--- config.mk ---
export PLATFORM = asap7
export DESIGN_NAME = alu_share_arbiter_flat
export DESIGN_NICKNAME = d
export VERILOG_FILES = /design/src/rtl/alu_share_if.sv /design/src/rtl/alu_share_arbiter.sv /design/src/flat_wrapper.sv
export SDC_FILE = /design/constraint.sdc
export NUM_CORES = 1
export LEC_CHECK = 0
export ABC_AREA = 1
export BUFFER_PORTS_ARGS = -buffer_cell BUFx2_ASAP7_75t_R
export CORE_AREA = 1 1 18.6 18.8
export CORNER = BC
export CTS_CLUSTER_DIAMETER = 25
export DETAILED_ROUTE_END_ITERATION = 8
export DIE_AREA = 0 0 19.6 19.8
export HOLD_SLACK_MARGIN = 2.0
export PLACE_DENSITY = 0.75
export SYNTH_ARGS = -nofsm -noshare
export SYNTH_HDL_FRONTEND = slang
export SYNTH_SLANG_ARGS = --single-unit
--- constraint.sdc ---
# times in ps, capacitances in fF
create_clock -name clk -period 530 [get_ports clk]
set_input_delay 106 -clock clk [delete_from_list [all_inputs] [get_ports clk]]
set_output_delay 106 -clock clk [all_outputs]
set_load 0.5 [all_outputs]
--- src/rtl/alu_share_if.sv ---
// Bundle between the two ALU requesters, the shared-ALU arbiter and the result consumer.
// The master side drives requests, operands and res_ready; the slave side is the arbiter.
interface alu_share_if #(
  parameter int WIDTH = 32
);
  logic             req0;
  logic [1:0]       aluop0;
  logic [5:0]       func0;
  logic [WIDTH-1:0] a0;
  logic [WIDTH-1:0] b0;
  logic             gnt0;

  logic             req1;
  logic [1:0]       aluop1;
  logic [5:0]       func1;
  logic [WIDTH-1:0] a1;
  logic [WIDTH-1:0] b1;
  logic             gnt1;

  logic             res_valid;
  logic             res_ready;
  logic             res_id;
  logic [WIDTH-1:0] res;
  logic             res_zero;

  modport master (
    output req0, aluop0, func0, a0, b0,
    output req1, aluop1, func1, a1, b1,
    output res_ready,
    input  gnt0, gnt1,
    input  res_valid, res_id, res, res_zero
  );

  modport slave (
    input  req0, aluop0, func0, a0, b0,
    input  req1, aluop1, func1, a1, b1,
    input  res_ready,
    output gnt0, gnt1,
    output res_valid, res_id, res, res_zero
  );
endinterface

--- src/rtl/alu_share_arbiter.sv ---
// One MIPS ALU datapath shared round-robin between two requesters, with a single
// registered result slot that supports back-to-back grants and consumer backpressure.
module alu_share_arbiter #(
  parameter int WIDTH = 32
) (
  input  logic        clk,
  input  logic        rst,
  alu_share_if.slave  bus
);

  typedef enum logic [2:0] {
    OP_ADD,
    OP_SUB,
    OP_AND,
    OP_OR,
    OP_SLT
  } alu_op_e;

  localparam logic [5:0] FUNC_ADD = 6'b100000;
  localparam logic [5:0] FUNC_SUB = 6'b100010;
  localparam logic [5:0] FUNC_AND = 6'b100100;
  localparam logic [5:0] FUNC_OR  = 6'b100101;
  localparam logic [5:0] FUNC_SLT = 6'b101010;

  function automatic alu_op_e decode_op(input logic [1:0] aluop, input logic [5:0] func);
    alu_op_e op;
    op = OP_ADD;
    case (aluop)
      2'b00: op = OP_ADD;
      2'b01: op = OP_SUB;
      2'b11: op = OP_AND;
      default: begin
        case (func)
          FUNC_ADD: op = OP_ADD;
          FUNC_SUB: op = OP_SUB;
          FUNC_AND: op = OP_AND;
          FUNC_OR:  op = OP_OR;
          FUNC_SLT: op = OP_SLT;
          default:  op = OP_ADD;
        endcase
      end
    endcase
    return op;
  endfunction

  // add/sub wrap silently; slt compares as two's complement and zero-extends the flag
  function automatic logic [WIDTH-1:0] alu_eval(input alu_op_e op,
                                                input logic signed [WIDTH-1:0] a,
                                                input logic signed [WIDTH-1:0] b);
    logic [WIDTH-1:0] r;
    r = '0;
    case (op)
      OP_ADD:  r = a + b;
      OP_SUB:  r = a - b;
      OP_AND:  r = a & b;
      OP_OR:   r = a | b;
      OP_SLT:  r = {{(WIDTH-1){1'b0}}, (a < b)};
      default: r = a + b;
    endcase
    return r;
  endfunction

  logic                    ptr;
  logic                    can_accept;
  logic                    gnt0_p0;
  logic                    gnt1_p0;
  logic                    vld_p0;
  logic                    id_p0;
  alu_op_e                 op_p0;
  logic signed [WIDTH-1:0] a_p0;
  logic signed [WIDTH-1:0] b_p0;
  logic        [WIDTH-1:0] result_p0;

  logic                    vld_p1;
  logic                    id_p1;
  logic        [WIDTH-1:0] res_p1;
  logic                    zero_p1;

  // ---- p0: arbitration, operand select, decode and compute ----
  assign can_accept = !vld_p1 || bus.res_ready;

  always_comb begin
    gnt0_p0 = 1'b0;
    gnt1_p0 = 1'b0;
    if (!rst && can_accept) begin
      if (bus.req0 && bus.req1) begin
        gnt0_p0 = !ptr;
        gnt1_p0 = ptr;
      end else begin
        gnt0_p0 = bus.req0;
        gnt1_p0 = bus.req1;
      end
    end
  end

  assign vld_p0 = gnt0_p0 || gnt1_p0;
  assign id_p0  = gnt1_p0;

  always_comb begin
    op_p0 = decode_op(bus.aluop0, bus.func0);
    a_p0  = bus.a0;
    b_p0  = bus.b0;
    if (id_p0) begin
      op_p0 = decode_op(bus.aluop1, bus.func1);
      a_p0  = bus.a1;
      b_p0  = bus.b1;
    end
  end

  assign result_p0 = alu_eval(op_p0, a_p0, b_p0);

  // ---- p1: result register; a grant overwrites, an idle drain only clears valid ----
  always_ff @(posedge clk or posedge rst) begin
    if (rst) begin
      vld_p1  <= 1'b0;
      id_p1   <= 1'b0;
      res_p1  <= '0;
      zero_p1 <= 1'b1;
      ptr     <= 1'b0;
    end else if (vld_p0) begin
      vld_p1  <= 1'b1;
      id_p1   <= id_p0;
      res_p1  <= result_p0;
      zero_p1 <= (result_p0 == '0);
      ptr     <= !id_p0;
    end else if (bus.res_ready) begin
      vld_p1  <= 1'b0;
    end
  end

  assign bus.gnt0      = gnt0_p0;
  assign bus.gnt1      = gnt1_p0;
  assign bus.res_valid = vld_p1;
  assign bus.res_id    = id_p1;
  assign bus.res       = res_p1;
  assign bus.res_zero  = zero_p1;

endmodule

--- src/flat_wrapper.sv ---
// flat-port wrapper written by rule: the top's interface ports become plain ports
module alu_share_arbiter_flat 
#(
  parameter int WIDTH = 32
)
  (clk, rst, bus_req0, bus_aluop0, bus_func0, bus_a0, bus_b0, bus_req1, bus_aluop1, bus_func1, bus_a1, bus_b1, bus_res_ready, bus_gnt0, bus_gnt1, bus_res_valid, bus_res_id, bus_res, bus_res_zero);
  alu_share_if #(.WIDTH(WIDTH)) bus_i ();
  input  logic clk;
  input  logic rst;
  input wire logic [$bits(bus_i.req0)-1:0] bus_req0;
  input wire logic [$bits(bus_i.aluop0)-1:0] bus_aluop0;
  input wire logic [$bits(bus_i.func0)-1:0] bus_func0;
  input wire logic [$bits(bus_i.a0)-1:0] bus_a0;
  input wire logic [$bits(bus_i.b0)-1:0] bus_b0;
  input wire logic [$bits(bus_i.req1)-1:0] bus_req1;
  input wire logic [$bits(bus_i.aluop1)-1:0] bus_aluop1;
  input wire logic [$bits(bus_i.func1)-1:0] bus_func1;
  input wire logic [$bits(bus_i.a1)-1:0] bus_a1;
  input wire logic [$bits(bus_i.b1)-1:0] bus_b1;
  input wire logic [$bits(bus_i.res_ready)-1:0] bus_res_ready;
  output wire logic [$bits(bus_i.gnt0)-1:0] bus_gnt0;
  output wire logic [$bits(bus_i.gnt1)-1:0] bus_gnt1;
  output wire logic [$bits(bus_i.res_valid)-1:0] bus_res_valid;
  output wire logic [$bits(bus_i.res_id)-1:0] bus_res_id;
  output wire logic [$bits(bus_i.res)-1:0] bus_res;
  output wire logic [$bits(bus_i.res_zero)-1:0] bus_res_zero;
  assign bus_i.req0 = bus_req0;
  assign bus_i.aluop0 = bus_aluop0;
  assign bus_i.func0 = bus_func0;
  assign bus_i.a0 = bus_a0;
  assign bus_i.b0 = bus_b0;
  assign bus_i.req1 = bus_req1;
  assign bus_i.aluop1 = bus_aluop1;
  assign bus_i.func1 = bus_func1;
  assign bus_i.a1 = bus_a1;
  assign bus_i.b1 = bus_b1;
  assign bus_i.res_ready = bus_res_ready;
  assign bus_gnt0 = bus_i.gnt0;
  assign bus_gnt1 = bus_i.gnt1;
  assign bus_res_valid = bus_i.res_valid;
  assign bus_res_id = bus_i.res_id;
  assign bus_res = bus_i.res;
  assign bus_res_zero = bus_i.res_zero;
  alu_share_arbiter #(.WIDTH(WIDTH)) u_core (.clk(clk), .rst(rst), .bus(bus_i));
endmodule
Word level (Yosys, flattened, before mapping)

Cells that the tools add are included.

Output and inout port bits: 37
Word-level logic and storage cells: 52
Bits in registers: 36
Bits of input ports: 149

Equal/unequal tests: 16
Add/subtract/negate cells: 2
Bitwise operators: 2
Reductions and logical operators: 12
Muxes and demuxes: 14
Magnitude comparators: 1

Operators with widths:

| kind                                                             | count |
|---|---|
| 32-bit case mux with 4 select lines                              | 1 |
| 32-bit two-way mux                                               | 2 |
| 6-bit == test (second input constant)                            | 8 |
| 32-bit adder                                                     | 1 |
| 32-bit AND                                                       | 1 |
| 32-bit logical NOT                                               | 1 |
| 32-bit less-than comparator                                      | 1 |
| 32-bit OR                                                        | 1 |
| 32-bit subtractor                                                | 1 |
| 3-bit case mux with 4 select lines                               | 2 |
| 3-bit case mux with 3 select lines                               | 2 |
| 3-bit by 2-bit == test with 1-bit output (second input constant) | 2 |
| 1-bit two-way mux                                                | 6 |
| 2-bit by 1-bit == test with 1-bit output (second input constant) | 2 |
| 2-bit == test (second input constant)                            | 2 |
| 1-bit logical NOT                                                | 4 |
| 2-bit logical NOT                                                | 2 |
| 3-bit by 1-bit == test with 1-bit output (second input constant) | 1 |
| 3-bit == test (second input constant)                            | 1 |
| 3-bit two-way mux                                                | 1 |
| 1-bit logical AND                                                | 2 |
| 1-bit logical OR                                                 | 2 |
| 2-bit nonzero test                                               | 1 |

Longest topological paths before layout

Gate-level depths: netlist of run 1.

Word-level depth: 8
Depth in mapped cells: 26
Mapped depth without buffers: 23

Least setup slack after synthesis of run 1

OpenSTA, ideal clock, no wires.

Path kind: input to register
Start: input rst
End: register u_core.zero_p1, in the netlist u_core.bus.res_zero
Path slack: 20.9 ps
Arrival: 493.9 ps
Setup time: 15.2 ps
Stages: 25
Cells stage by stage: INVx2 OAI21x1 NOR2x2 BUFx6f BUFx4f BUFx4f NAND2x1 NAND2x1 NAND2x1 INVx1 FAx1 OAI21x1 NAND2x1 OAI21x1 NAND2x2 NAND2x2 XOR2x2 NOR2x1 NOR2x1 NAND2x1 NOR2x1 NAND2x1 NOR2x1 NAND3x1 OAI21x1

Longest elaborated chain between the ends: 7
Elaborated cells between the ends (all ways): 19
Those cells by class: add/sub (2); order compare (1); eq/ne (4); mux (6); bitwise (2); reduce/logical (4)

Ends and longest elaborated chain:

| element                                                        | RTL line                                         | RTL |
|---|---|---|
| start: declaration                                             | flat_wrapper.sv:9                                | `input logic rst;` |
| 1-bit logical NOT *                                            | alu_share_arbiter.sv:85                          | `if (!rst && can_accept) begin` |
| 1-bit logical AND *                                            | alu_share_arbiter.sv:85                          |  |
| 1-bit two-way mux *                                            | alu_share_arbiter.sv:85                          |  |
| via bus_gnt1                                                   | flat_wrapper.sv:22                               | `output wire logic [$bits(bus_i.gnt1)-1:0] bus_gnt1;` |
| 32-bit two-way mux / 3-bit two-way mux (equally long branches) | alu_share_arbiter.sv:103                         | `if (id_p0) begin` |
| 32-bit adder (tied with other cells)                           | alu_share_arbiter.sv:53, alu_share_arbiter.sv:58 |  |
| 32-bit case mux with 4 select lines                            | alu_share_arbiter.sv:52                          | `case (op)` |
| 32-bit logical NOT                                             | alu_share_arbiter.sv:124                         | `zero_p1 <= (result_p0 == '0);` |
| end signal: assignment                                         | alu_share_arbiter.sv:124                         |  |
| end: declaration                                               | alu_share_arbiter.sv:77                          | `logic zero_p1;` |

Mark *: on every way through the listed nets, which the timed path passes. The rest lies on a longest branch.
A chain may end at the register's enable or synchronous reset.

Worst setup path in the final report of run 1

Start: input bus_req1
End: register u_core.zero_p1, in the netlist u_core.bus.res_zero

Longest elaborated chain between the ends: 7
Elaborated cells between the ends (all ways): 20
Those cells by class: add/sub (2); order compare (1); eq/ne (4); mux (8); bitwise (2); reduce/logical (3)

Ends and longest elaborated chain:

| element                                                        | RTL line                                         | RTL |
|---|---|---|
| start: declaration                                             | flat_wrapper.sv:15                               | `input wire logic [$bits(bus_i.req1)-1:0] bus_req1;` |
| 1-bit logical AND                                              | alu_share_arbiter.sv:86                          | `if (bus.req0 && bus.req1) begin` |
| 1-bit two-way mux                                              | alu_share_arbiter.sv:86                          |  |
| 1-bit two-way mux                                              | alu_share_arbiter.sv:85                          |  |
| 32-bit two-way mux / 3-bit two-way mux (equally long branches) | alu_share_arbiter.sv:103                         |  |
| 32-bit adder (tied with other cells)                           | alu_share_arbiter.sv:53, alu_share_arbiter.sv:58 |  |
| 32-bit case mux with 4 select lines                            | alu_share_arbiter.sv:52                          |  |
| 32-bit logical NOT                                             | alu_share_arbiter.sv:124                         |  |

Several ways; a longest one is shown, not always the timed one.

==> flow_summary.toml, run 1 <==
[die]
start_util_pct = 52.16
core.rowCount = 65
die_h_um = 19.80
fp.dieArea_um2 = 388.1
coreArea_um2 = 308.0
design.portCount = 186
fp.dieW_um = 19.60

[place]
dp_worst_setup_slack_ps = 40.59
dp_cells = 1938
port_buffers = 185
gp_congestion = 0.6599
place_hpwl_um = 3610

[route]
drt_iter0_markers = 197
top_layer = "M5"
wl_per_cell_um = 2.070
drt-vias-per-instance = 7.034
routed_wl_um = 4027
vias = 13680
route.m3.wl_um = 1827
drt-m2-wl_um = 1520
ant_nets = 0
routed-wl-m4_um = 529
first_pass_iters = 4
route.detailed.drc = 0

[pwr]
finalPower_mw = 1.344
leakagePower_nw = 104.6
power_density_nw_per_um2 = 7514
irDropWorstVdd_uv = 1949

[synth]
synthArstFlopShare_pct = 100.0
synth_top_flop_cell = "DFFASRHQNx1"
syn_avg_cell_area_um2 = 0.1001
synth_cell_types = 38
synth_fa_ha_area_share_pct = 0.4992
yosys-top-cells-area = "NAND2x1 (17%), AOI21x1 (14%), NOR2x1 (12%), OAI21x1 (11%), DFFASRHQNx1 (8.5%)"
synthXorXnorAreaFrac_pct = 6.889
yosys_warnings = 1
synth_simple_gate_area_share_pct = 41.08
yosys.area.top_type = "NAND2x1"
synth_compound_area_share_pct = 33.27
synth_comb_area_leader = "simple AND/OR/NAND/NOR gates"
synth_top_area_share_pct = 17.21
synth_area_um2 = 160.6
ys_seq_area_share_pct = 8.495
netlist_instances = 1605
ys_ff_latch = 36

[clock_tree]
post_cts_resized = 0
cts_tree = "done"
clk_latency_ps = 41
clock_path_buffers = 2
cts_setup_buffers = 0
cts_buffers = 5
hold_buffers = 0
cts.sinks = 36
htreeDepth = 2
clk_pin_slew_ps = 15
cts-root-buf = "BUFx4"

[timing]
fin_worst_hold_slack_ps = 38.40
finalHoldViolCount = 0
rsz0062_at_grt = "false"
period_share_pct = 89.49
timing.final.ws_setup_ps = 55.71
slew_headroom_pct = 51.81
worst_pin_slew_ps = 154.2
setup_viol = 0
tns_ps = 0
clock-skew-final_ps = 2.239
max_freq_mhz = 2108
fin_crit_ps = 474.3
slew_viol_final = 0

[global_route]
grt_max_degree = 45
grt_pass1_wl_um = 6222
gr-total-overflow = 0
grt_pass1_vias = 12480
grt.total_usage_pct = 12.56

[final_layout]
antenna_cells = 0
post_route_cells_drive_above_1_share_pct = 23.03
multiInputGateArea_um2 = 131.3
n_fill_cell = 1811
syn2layout_area_growth_pct = 11.31
fin_nets = 1966
seq_area_um2 = 13.65
finalNonFillerCells = 1945

[hold_path]
hold_class = "reg -> reg"

[setup_path]
critPathMaxFanout = 43
path_cells = "BUFx2 -> INVx1 -> AOI21x1 -> BUFx6f -> AND3x1 -> NOR2x1 -> XOR2x2 -> INVx1 -> NOR2x1 -> NAND2x1 -> NOR2x1 -> AOI21x1 -> OAI21x1 -> INVx1 -> NAND2x1 -> NAND2x1 -> NAND2x1 -> NOR2x1 -> NAND2x1 -> NOR2x1 -> NAND3x1 -> OAI21x1"
crit_required_ps = 556
cp-end-kind = "flop"
arrival_ps = 500
crit_slowest_cell = "XOR2x2"
start_kind = "input port"
crit_type = "in -> reg"
cp_slowest_stage_delay_ps = 37

[status]
outcome = "completed"

[run]
max-cap-violations = 0
report_power, final:
group	internal [mW]	total, mW	switching [mW]
Sequential	0.156	0.170	0.0136
Combinational	0.411	1.10	0.693
Clock	0.0377	0.0696	0.0319
Total	0.605	1.34	0.739
per-stage QoR:
step / utilization (%) / instance area [um2]
2_1_floorplan: - / 162.2
5_1_grt: 58.05 / 178.8
3_5_place_dp: 57.79 / 178.0
6_report: 58.05 / 178.8
4_1_cts: 58.05 / 178.8
3_3_place_gp: 57.79 / 178.0
placed cells by master (no fill, tap or decap), types with 15 or more instances in the layout:
| cell type | count |
|---|---|
| AND3x1 | 22 |
| TIEHIx1 | 36 |
| NAND3x1 | 21 |
| BUFx3 | 17 |
| BUFx2 | 186 |
| OR2x2 | 15 |
| OAI21x1 | 152 |
| OA21x2 | 18 |
| XOR2x2 | 53 |
| NOR2x1 | 227 |
| AOI21x1 | 199 |
| NAND2x1 | 316 |
| XNOR2x2 | 16 |
| INVx1 | 274 |
| AND2x2 | 66 |
| AO21x1 | 72 |
| DFFASRHQNx1 | 36 |
per-layer routing:
metal	global-route usage (%)	up-vias
M7	0	-
M6	0	0
M5	2.798	0
M4	2.772	126
M3	24.61	971
M2	30.74	7128
M1	-	5456
state kept, by name, summed over array words and instances, names as in the netlist:
name / flops
u_core.bus.res_zero: 1
u_core.bus.res: 32
u_core.ptr: 1
u_core.bus.res_valid: 1
u_core.bus.res_id: 1
Yosys cell counts (all sizes together), types with 16 or more instances:
cell,number
AND3,22
XOR2,53
DFFASRHQN,36
OA21,18
OAI21,152
BUF,38
INV,276
XNOR2,16
AO21,72
NAND2,329
AOI21,199
NOR2,235
NAND3,21
AND2,68
critical path: cells and delay by family:
family,cells,cell delay (ps)
buffers and inverters,5,76
XOR/XNOR,1,37
AND/OR/NAND/NOR,12,171
AO/OA/AOI/OAI,4,55
path summary, 6_finish.rpt:
check	startpoint	end	slack [ps]	cells after the start
worst min-delay path	u_core.bus.res[17]	u_core.bus.res[17]	38	1
min in group asynchronous	rst	u_core.bus.res_valid	89	3
worst max-delay path	bus_req1	u_core.bus.res_zero	56	22
worst min register to register	u_core.bus.res[17]	u_core.bus.res[17]	38	1
worst max register to register	u_core.bus.res_valid	u_core.bus.res_zero	82	22
max in group asynchronous	rst	u_core.bus.res_zero	388	3
kinds of logic (layout without fill, tap and decap cells):
family	after synthesis	count (layout)
simple gates	709	709
compound gates	471	471
buf+inv	314	489
xor+xnor	69	69
flops	36	36
fa+ha+maj	5	5
other cells	1	36
area by class of cell:
type | instances | area share (%)
sequential | 36 | 7.632
clock buffer | 7 | 0.4566
tap | 130 | 2.120
multi-input combinational | 1254 | 73.43
timing repair buffer | 206 | 8.700
tie | 36 | 0.8806
inverter | 276 | 6.776
Note: power is estimated with default switching activity, not from simulation.
==> run 2: changes to the inputs <==
--- a/config.mk
+++ b/config.mk
@@ -12,6 +12,7 @@
 export CTS_CLUSTER_DIAMETER = 25
 export DETAILED_ROUTE_END_ITERATION = 8
 export DIE_AREA = 0 0 19.6 19.8
+export GPL_TIMING_DRIVEN = 0
 export HOLD_SLACK_MARGIN = 2.0
 export PLACE_DENSITY = 0.75
 export SYNTH_ARGS = -nofsm -noshare
==> run 2 against run 1 <==
  * Global-route usage rose by 0.55 points
  * Final cell count rose by 1.0%
  * Sequential power about the same
  * Clock power rose by 5.5%
  * Combinational power about the same
  * Clock-buffer cell count did not move
  * Critical path depth increased by 4
  * Power up 0.90%
  * Setup slack lost 37 ps
  * Via count grew 0.92%
  * Routed wire length increased by 4.1%
  * Critical endpoint unchanged
==> flow_summary.toml, run 2 (synthesis gave the netlist of run 1 again) <==
[timing]
rsz0062_at_grt = "false"
max_freq_mhz = 1956
clock-skew-final_ps = 2.965
period_share_pct = 96.48
tns_ps = 0
worst_pin_slew_ps = 88.83
setup_viol = 0
finalHoldViolCount = 0
slew_headroom_pct = 72.24
slew_viol_final = 0
fin_crit_ps = 511.4
timing.final.ws_setup_ps = 18.63

[route]
first_pass_iters = 4
drt-vias-per-instance = 7.026
ant_nets = 0
routed_wl_um = 4193
route.detailed.drc = 0
drt_iter0_markers = 126
vias = 13810
drt-m2-wl_um = 1535
wl_per_cell_um = 2.134
routed-wl-m4_um = 511
route.m3.wl_um = 2019
top_layer = "M5"

[final_layout]
n_fill_cell = 1850
layout_common_cells = "NAND2x1 (316), INVx1 (274), NOR2x1 (227)"
multiInputGateArea_um2 = 131.3
finalNonFillerCells = 1965
largest_register_ffs = 32
antenna_cells = 0
post_route_cells_drive_above_1_share_pct = 23.87
seq_area_um2 = 13.65
layout_commonest_cell = "NAND2x1"
fin_nets = 1985
syn2layout_area_growth_pct = 12.43
fin_area_um2 = 180.6

[pwr]
power_density_nw_per_um2 = 7506
p_sw_uw = 745.1
switching_share_pct = 54.96
finalPower_mw = 1.356
pwr-share-seq_pct = 12.5
pwr-share-clk_pct = 5.4
p_comb_share_pct = 82.1
leakagePower_nw = 106.1
p_int_uw = 610.5
irDropWorstVdd_uv = 1938

[clock_tree]
hold_buffers = 0
cts-root-buf = "BUFx4"
cts_buffers = 5
htreeDepth = 2
clk_latency_ps = 42
clock_path_buffers = 2
clk_pin_slew_ps = 16
cts_tree = "done"
cts.sinks = 36

[global_route]
grt_pass1_vias = 12670
grt_pass1_wl_um = 6425
grt.total_usage_pct = 13.11
gr-total-overflow = 0
grt_max_degree = 38

[place]
port_buffers = 185
place_hpwl_um = 3817
gp_congestion = 0.6495
dp_cells = 1955
dp_worst_setup_slack_ps = -57.34
postPlaceCellArea_um2 = 179.5

[die]
fp.dieW_um = 19.60
fp.dieArea_um2 = 388.1
design.portCount = 186
core.rowCount = 65
start_util_pct = 52.16
coreArea_um2 = 308.0
die_h_um = 19.80

[status]
outcome = "completed"

[setup_path]
crit_required_ps = 557
cp_common_cell = "NAND2x1"
cp-end-kind = "flop"
start_kind = "input port"
crit_type = "in -> reg"
regToRegSetupSlack_ps = 65
cp_slowest_stage_delay_ps = 37
arrival_ps = 539
crit_slowest_cell = "FAx1"
critPathMaxFanout = 37

[hold_path]
hold_class = "reg -> reg"

[run]
max-cap-violations = 0
run 2: changes by cell type in the layout (fill, tap and decap cells not counted):
| cell | delta |
|---|---|
| BUFx2 | +28 |
| BUFx3 | -15 |
| BUFx4f | +5 |
| BUFx12f | +2 |
| BUFx6f | -1 |
| INVx2 | -1 |
| INVx3 | +1 |
| INVx4 | +1 |
run 2: final timing paths:
kind,from,end,depth (start not counted)
setup / recovery,rst,u_core.bus.res_zero,26
hold / removal,u_core.bus.res[17],u_core.bus.res[17],1
setup reg to reg,u_core.bus.res_valid,u_core.bus.res_zero,24
hold reg to reg,u_core.bus.res[17],u_core.bus.res[17],1
max in group asynchronous,rst,u_core.bus.res_zero,2
min in group asynchronous,rst,u_core.bus.res_valid,2
run 2: power by group through the flow:
stage	Combinational (mW)	Sequential, mW	Clock, mW
after detailed placement	1.11	0.173	0
after CTS	1.11	0.170	0.0743
after floorplan	0.922	0.172	0
after global placement	1.09	0.172	0
final	1.11	0.170	0.0734
after global routing	1.16	0.171	0.0766
run 2: final cells by class:
type                       instances  area share [%]
tap                              130           2.099
clock buffer                       7          0.4521
clock inverter                     1         0.04037
timing repair buffer             187           7.597
inverter                         276           6.725
buffer                            38           1.954
sequential                        36           7.556
multi-input combinational       1254           72.71
tie                               36          0.8719
run 2: critical path: cells and delay by family:
kind | cells | cell delay, ps
compound gates | 8 | 126
fa+ha+maj | 1 | 37
buf+inv | 6 | 124
simple gates | 11 | 131
run 2: layer usage:
| layer | vias to the layer above | global-route usage (%) |
|---|---|---|
| M3 | 912 | 27.22 |
| M5 | 0 | 2.459 |
| M7 | - | 0 |
| M2 | 7281 | 30.34 |
| M6 | 0 | 0 |
| M1 | 5495 | - |
| M4 | 119 | 3.274 |
run 2: repair_timing:
item,4_1_cts,5_1_grt
cloned,0,0
setup buffers,0,2
setup endpoints to repair,1,1
resized for setup,1,1
run 2: metrics by stage:
stage	utilization (%)	hold slack, ps
after global placement	58.26	38.18
after detailed placement	58.26	39.21
final	58.64	38.61
after global routing	58.64	40.93
after floorplan	-	36.91
after CTS	58.56	39.37
==> run 3: changes to the inputs <==
==> constraint.sdc (replaced) <==
# times in ps, capacitances in fF
create_clock -name clk -period 625 [get_ports clk]
set_input_delay 125 -clock clk [delete_from_list [all_inputs] [get_ports clk]]
set_output_delay 125 -clock clk [all_outputs]
set_load 0.5 [all_outputs]
==> run 3 against run 2 <==
  * Sequential power down 15%
  * Largest cell class unchanged
  * Setup slack gained 42 ps
  * Final cell count shrank 0.10%
  * Clock skew decreased by 0.16 ps
  * Via count down 0.20%
  * First-iteration DRC count is 4.8% higher
  * Combinational power is 15% lower
  * Critical endpoint unchanged
==> flow_summary.toml, run 3 (synthesis gave the netlist of run 1 again) <==
[pwr]
power_density_nw_per_um2 = 6369
pwr-share-seq_pct = 12.5
pwr-share-clk_pct = 5.4
p_int_uw = 516.8
p_comb_share_pct = 82.0
irDropWorstVdd_uv = 1585
leakagePower_nw = 105.9
switching_share_pct = 54.99
p_sw_uw = 631.6

[setup_path]
crit_slowest_cell = "INVx2"
rr_startpoint = "u_core.bus.res_valid"
start_kind = "input port"
cp_common_cell = "NAND2x1"
crit_required_ps = 652
startpoint = "rst"
cp_slowest_stage_delay_ps = 48
path_buf_inv = 5
crit_type = "in -> reg"
critPathMaxFanout = 37
cp-end-kind = "flop"
arrival_ps = 591
cpLargestDelayFamily = "compound AO/OA/AOI/OAI gates"

[final_layout]
largest_register_ffs = 32
n_fill_cell = 1847
syn2layout_area_growth_pct = 12.26
seq_area_um2 = 13.65
layout_common_cells = "NAND2x1 (316), INVx1 (274), NOR2x1 (227)"
layout_commonest_cell = "NAND2x1"
post_route_cells_drive_above_1_share_pct = 23.79
finalNonFillerCells = 1963
multiInputGateArea_um2 = 131.3
fin_nets = 1983
antenna_cells = 0

[die]
fp.dieW_um = 19.60
start_util_pct = 52.16
coreArea_um2 = 308.0
design.portCount = 186
core.rowCount = 65
die_h_um = 19.80
fp.dieArea_um2 = 388.1

[hold_path]
hold_start = "u_core.bus.res[17]"
hold_class = "reg -> reg"

[timing]
finalHoldViolCount = 0
rsz0062_at_grt = "false"
setup_viol = 0
max_freq_mhz = 1773
worst_pin_slew_ps = 118.8
period_share_pct = 90.26
tns_ps = 0
clock-skew-final_ps = 2.805
timing.final.ws_setup_ps = 60.87
slew_headroom_pct = 62.87
slew_viol_final = 0
fin_crit_ps = 564.1

[clock_tree]
cts.sinks = 36
cts_setup_buffers = 0
cts_tree = "done"
post_cts_resized = 0
clk_pin_slew_ps = 16
hold_buffers = 0
htreeDepth = 2
cts-root-buf = "BUFx4"
clock_path_buffers = 2
cts_buffers = 5
clk_latency_ps = 42

[route]
drt_iter0_markers = 132
ant_nets = 0
drt-vias-per-instance = 7.019
vias = 13780
routed_wl_um = 4194
route.detailed.drc = 0
wl_per_cell_um = 2.137
first_pass_iters = 4

[place]
gp_congestion = 0.6495
place_hpwl_um = 3817
dp_cells = 1955
dp_worst_setup_slack_ps = 18.66
port_buffers = 185

[global_route]
grt_max_degree = 38
grt_pass1_vias = 12670
grt_pass1_wl_um = 6423
grt.total_usage_pct = 13.10
gr-total-overflow = 0

[status]
outcome = "completed"

[run]
max-cap-violations = 0
[run 3: cell count changes in the layout (fill, tap and decap cells not counted)]
cell	previous run	this run
BUFx3	2	1
BUFx6f	3	2
INVx2	0	1
INVx4	1	0
[run 3: layer usage]
| layer | track usage (%) | wire [um] | share of wire [%] |
|---|---|---|---|
| M3 | 27.21 | 2014 | 48 |
| M7 | 0 | 0 | 0 |
| M6 | 0 | 0 | 0 |
| M2 | 30.34 | 1540 | 37 |
| M5 | 2.459 | 126 | 3.0 |
| M4 | 3.274 | 512 | 12 |
[run 3: cell type report]
cell class,count,area share [%]
plain buffers,38,1.957
clock buffers,7,0.4527
clock inverters,1,0.04042
inverters,276,6.718
multi-input cells,1254,72.81
flip-flops and latches,36,7.567
well taps,130,2.102
tie cells,36,0.8732
repair buffers,185,7.478
[run 3: power groups by stage]
stage	registers, mW	clock network [mW]	logic (mW)
2_1_floorplan	0.145	0	0.782
3_5_place_dp	0.147	0	0.939
5_1_grt	0.145	0.0650	0.982
4_1_cts	0.144	0.0630	0.940
3_3_place_gp	0.146	0	0.929
6_report	0.144	0.0623	0.942
[run 3: final timing paths]
kind,endpoint,slack [ps],cells after the start
worst max-delay path,u_core.bus.res_zero,61,25
min in group asynchronous,u_core.bus.res_valid,108,2
worst min register to register,u_core.bus.res[17],39,1
max in group asynchronous,u_core.bus.res_zero,464,2
worst max register to register,u_core.bus.res_zero,156,24
worst min-delay path,u_core.bus.res[17],39,1
[run 3: metrics by stage]
stage	cell area (um2)	util [%]	hold WS, ps	total power, mW
after global routing	180.3	58.55	40.93	1.192
after detailed placement	179.5	58.26	39.21	1.085
after CTS	180.3	58.55	39.37	1.147
after floorplan	162.2	-	36.91	0.9271
final	180.3	58.55	38.56	1.149
after global placement	179.5	58.26	38.18	1.075
[run 3: worst reg2reg max path, delay by kind of cell, from the launching register on]
| family | cells | stage delay [ps] |
|---|---|---|
| and+or+nand+nor | 13 | 212 |
| DFF | 1 | 51 |
| adders and majority gates | 1 | 26 |
| buffers and inverters | 5 | 84 |
| AOI/OAI and AO/OA | 5 | 90 |
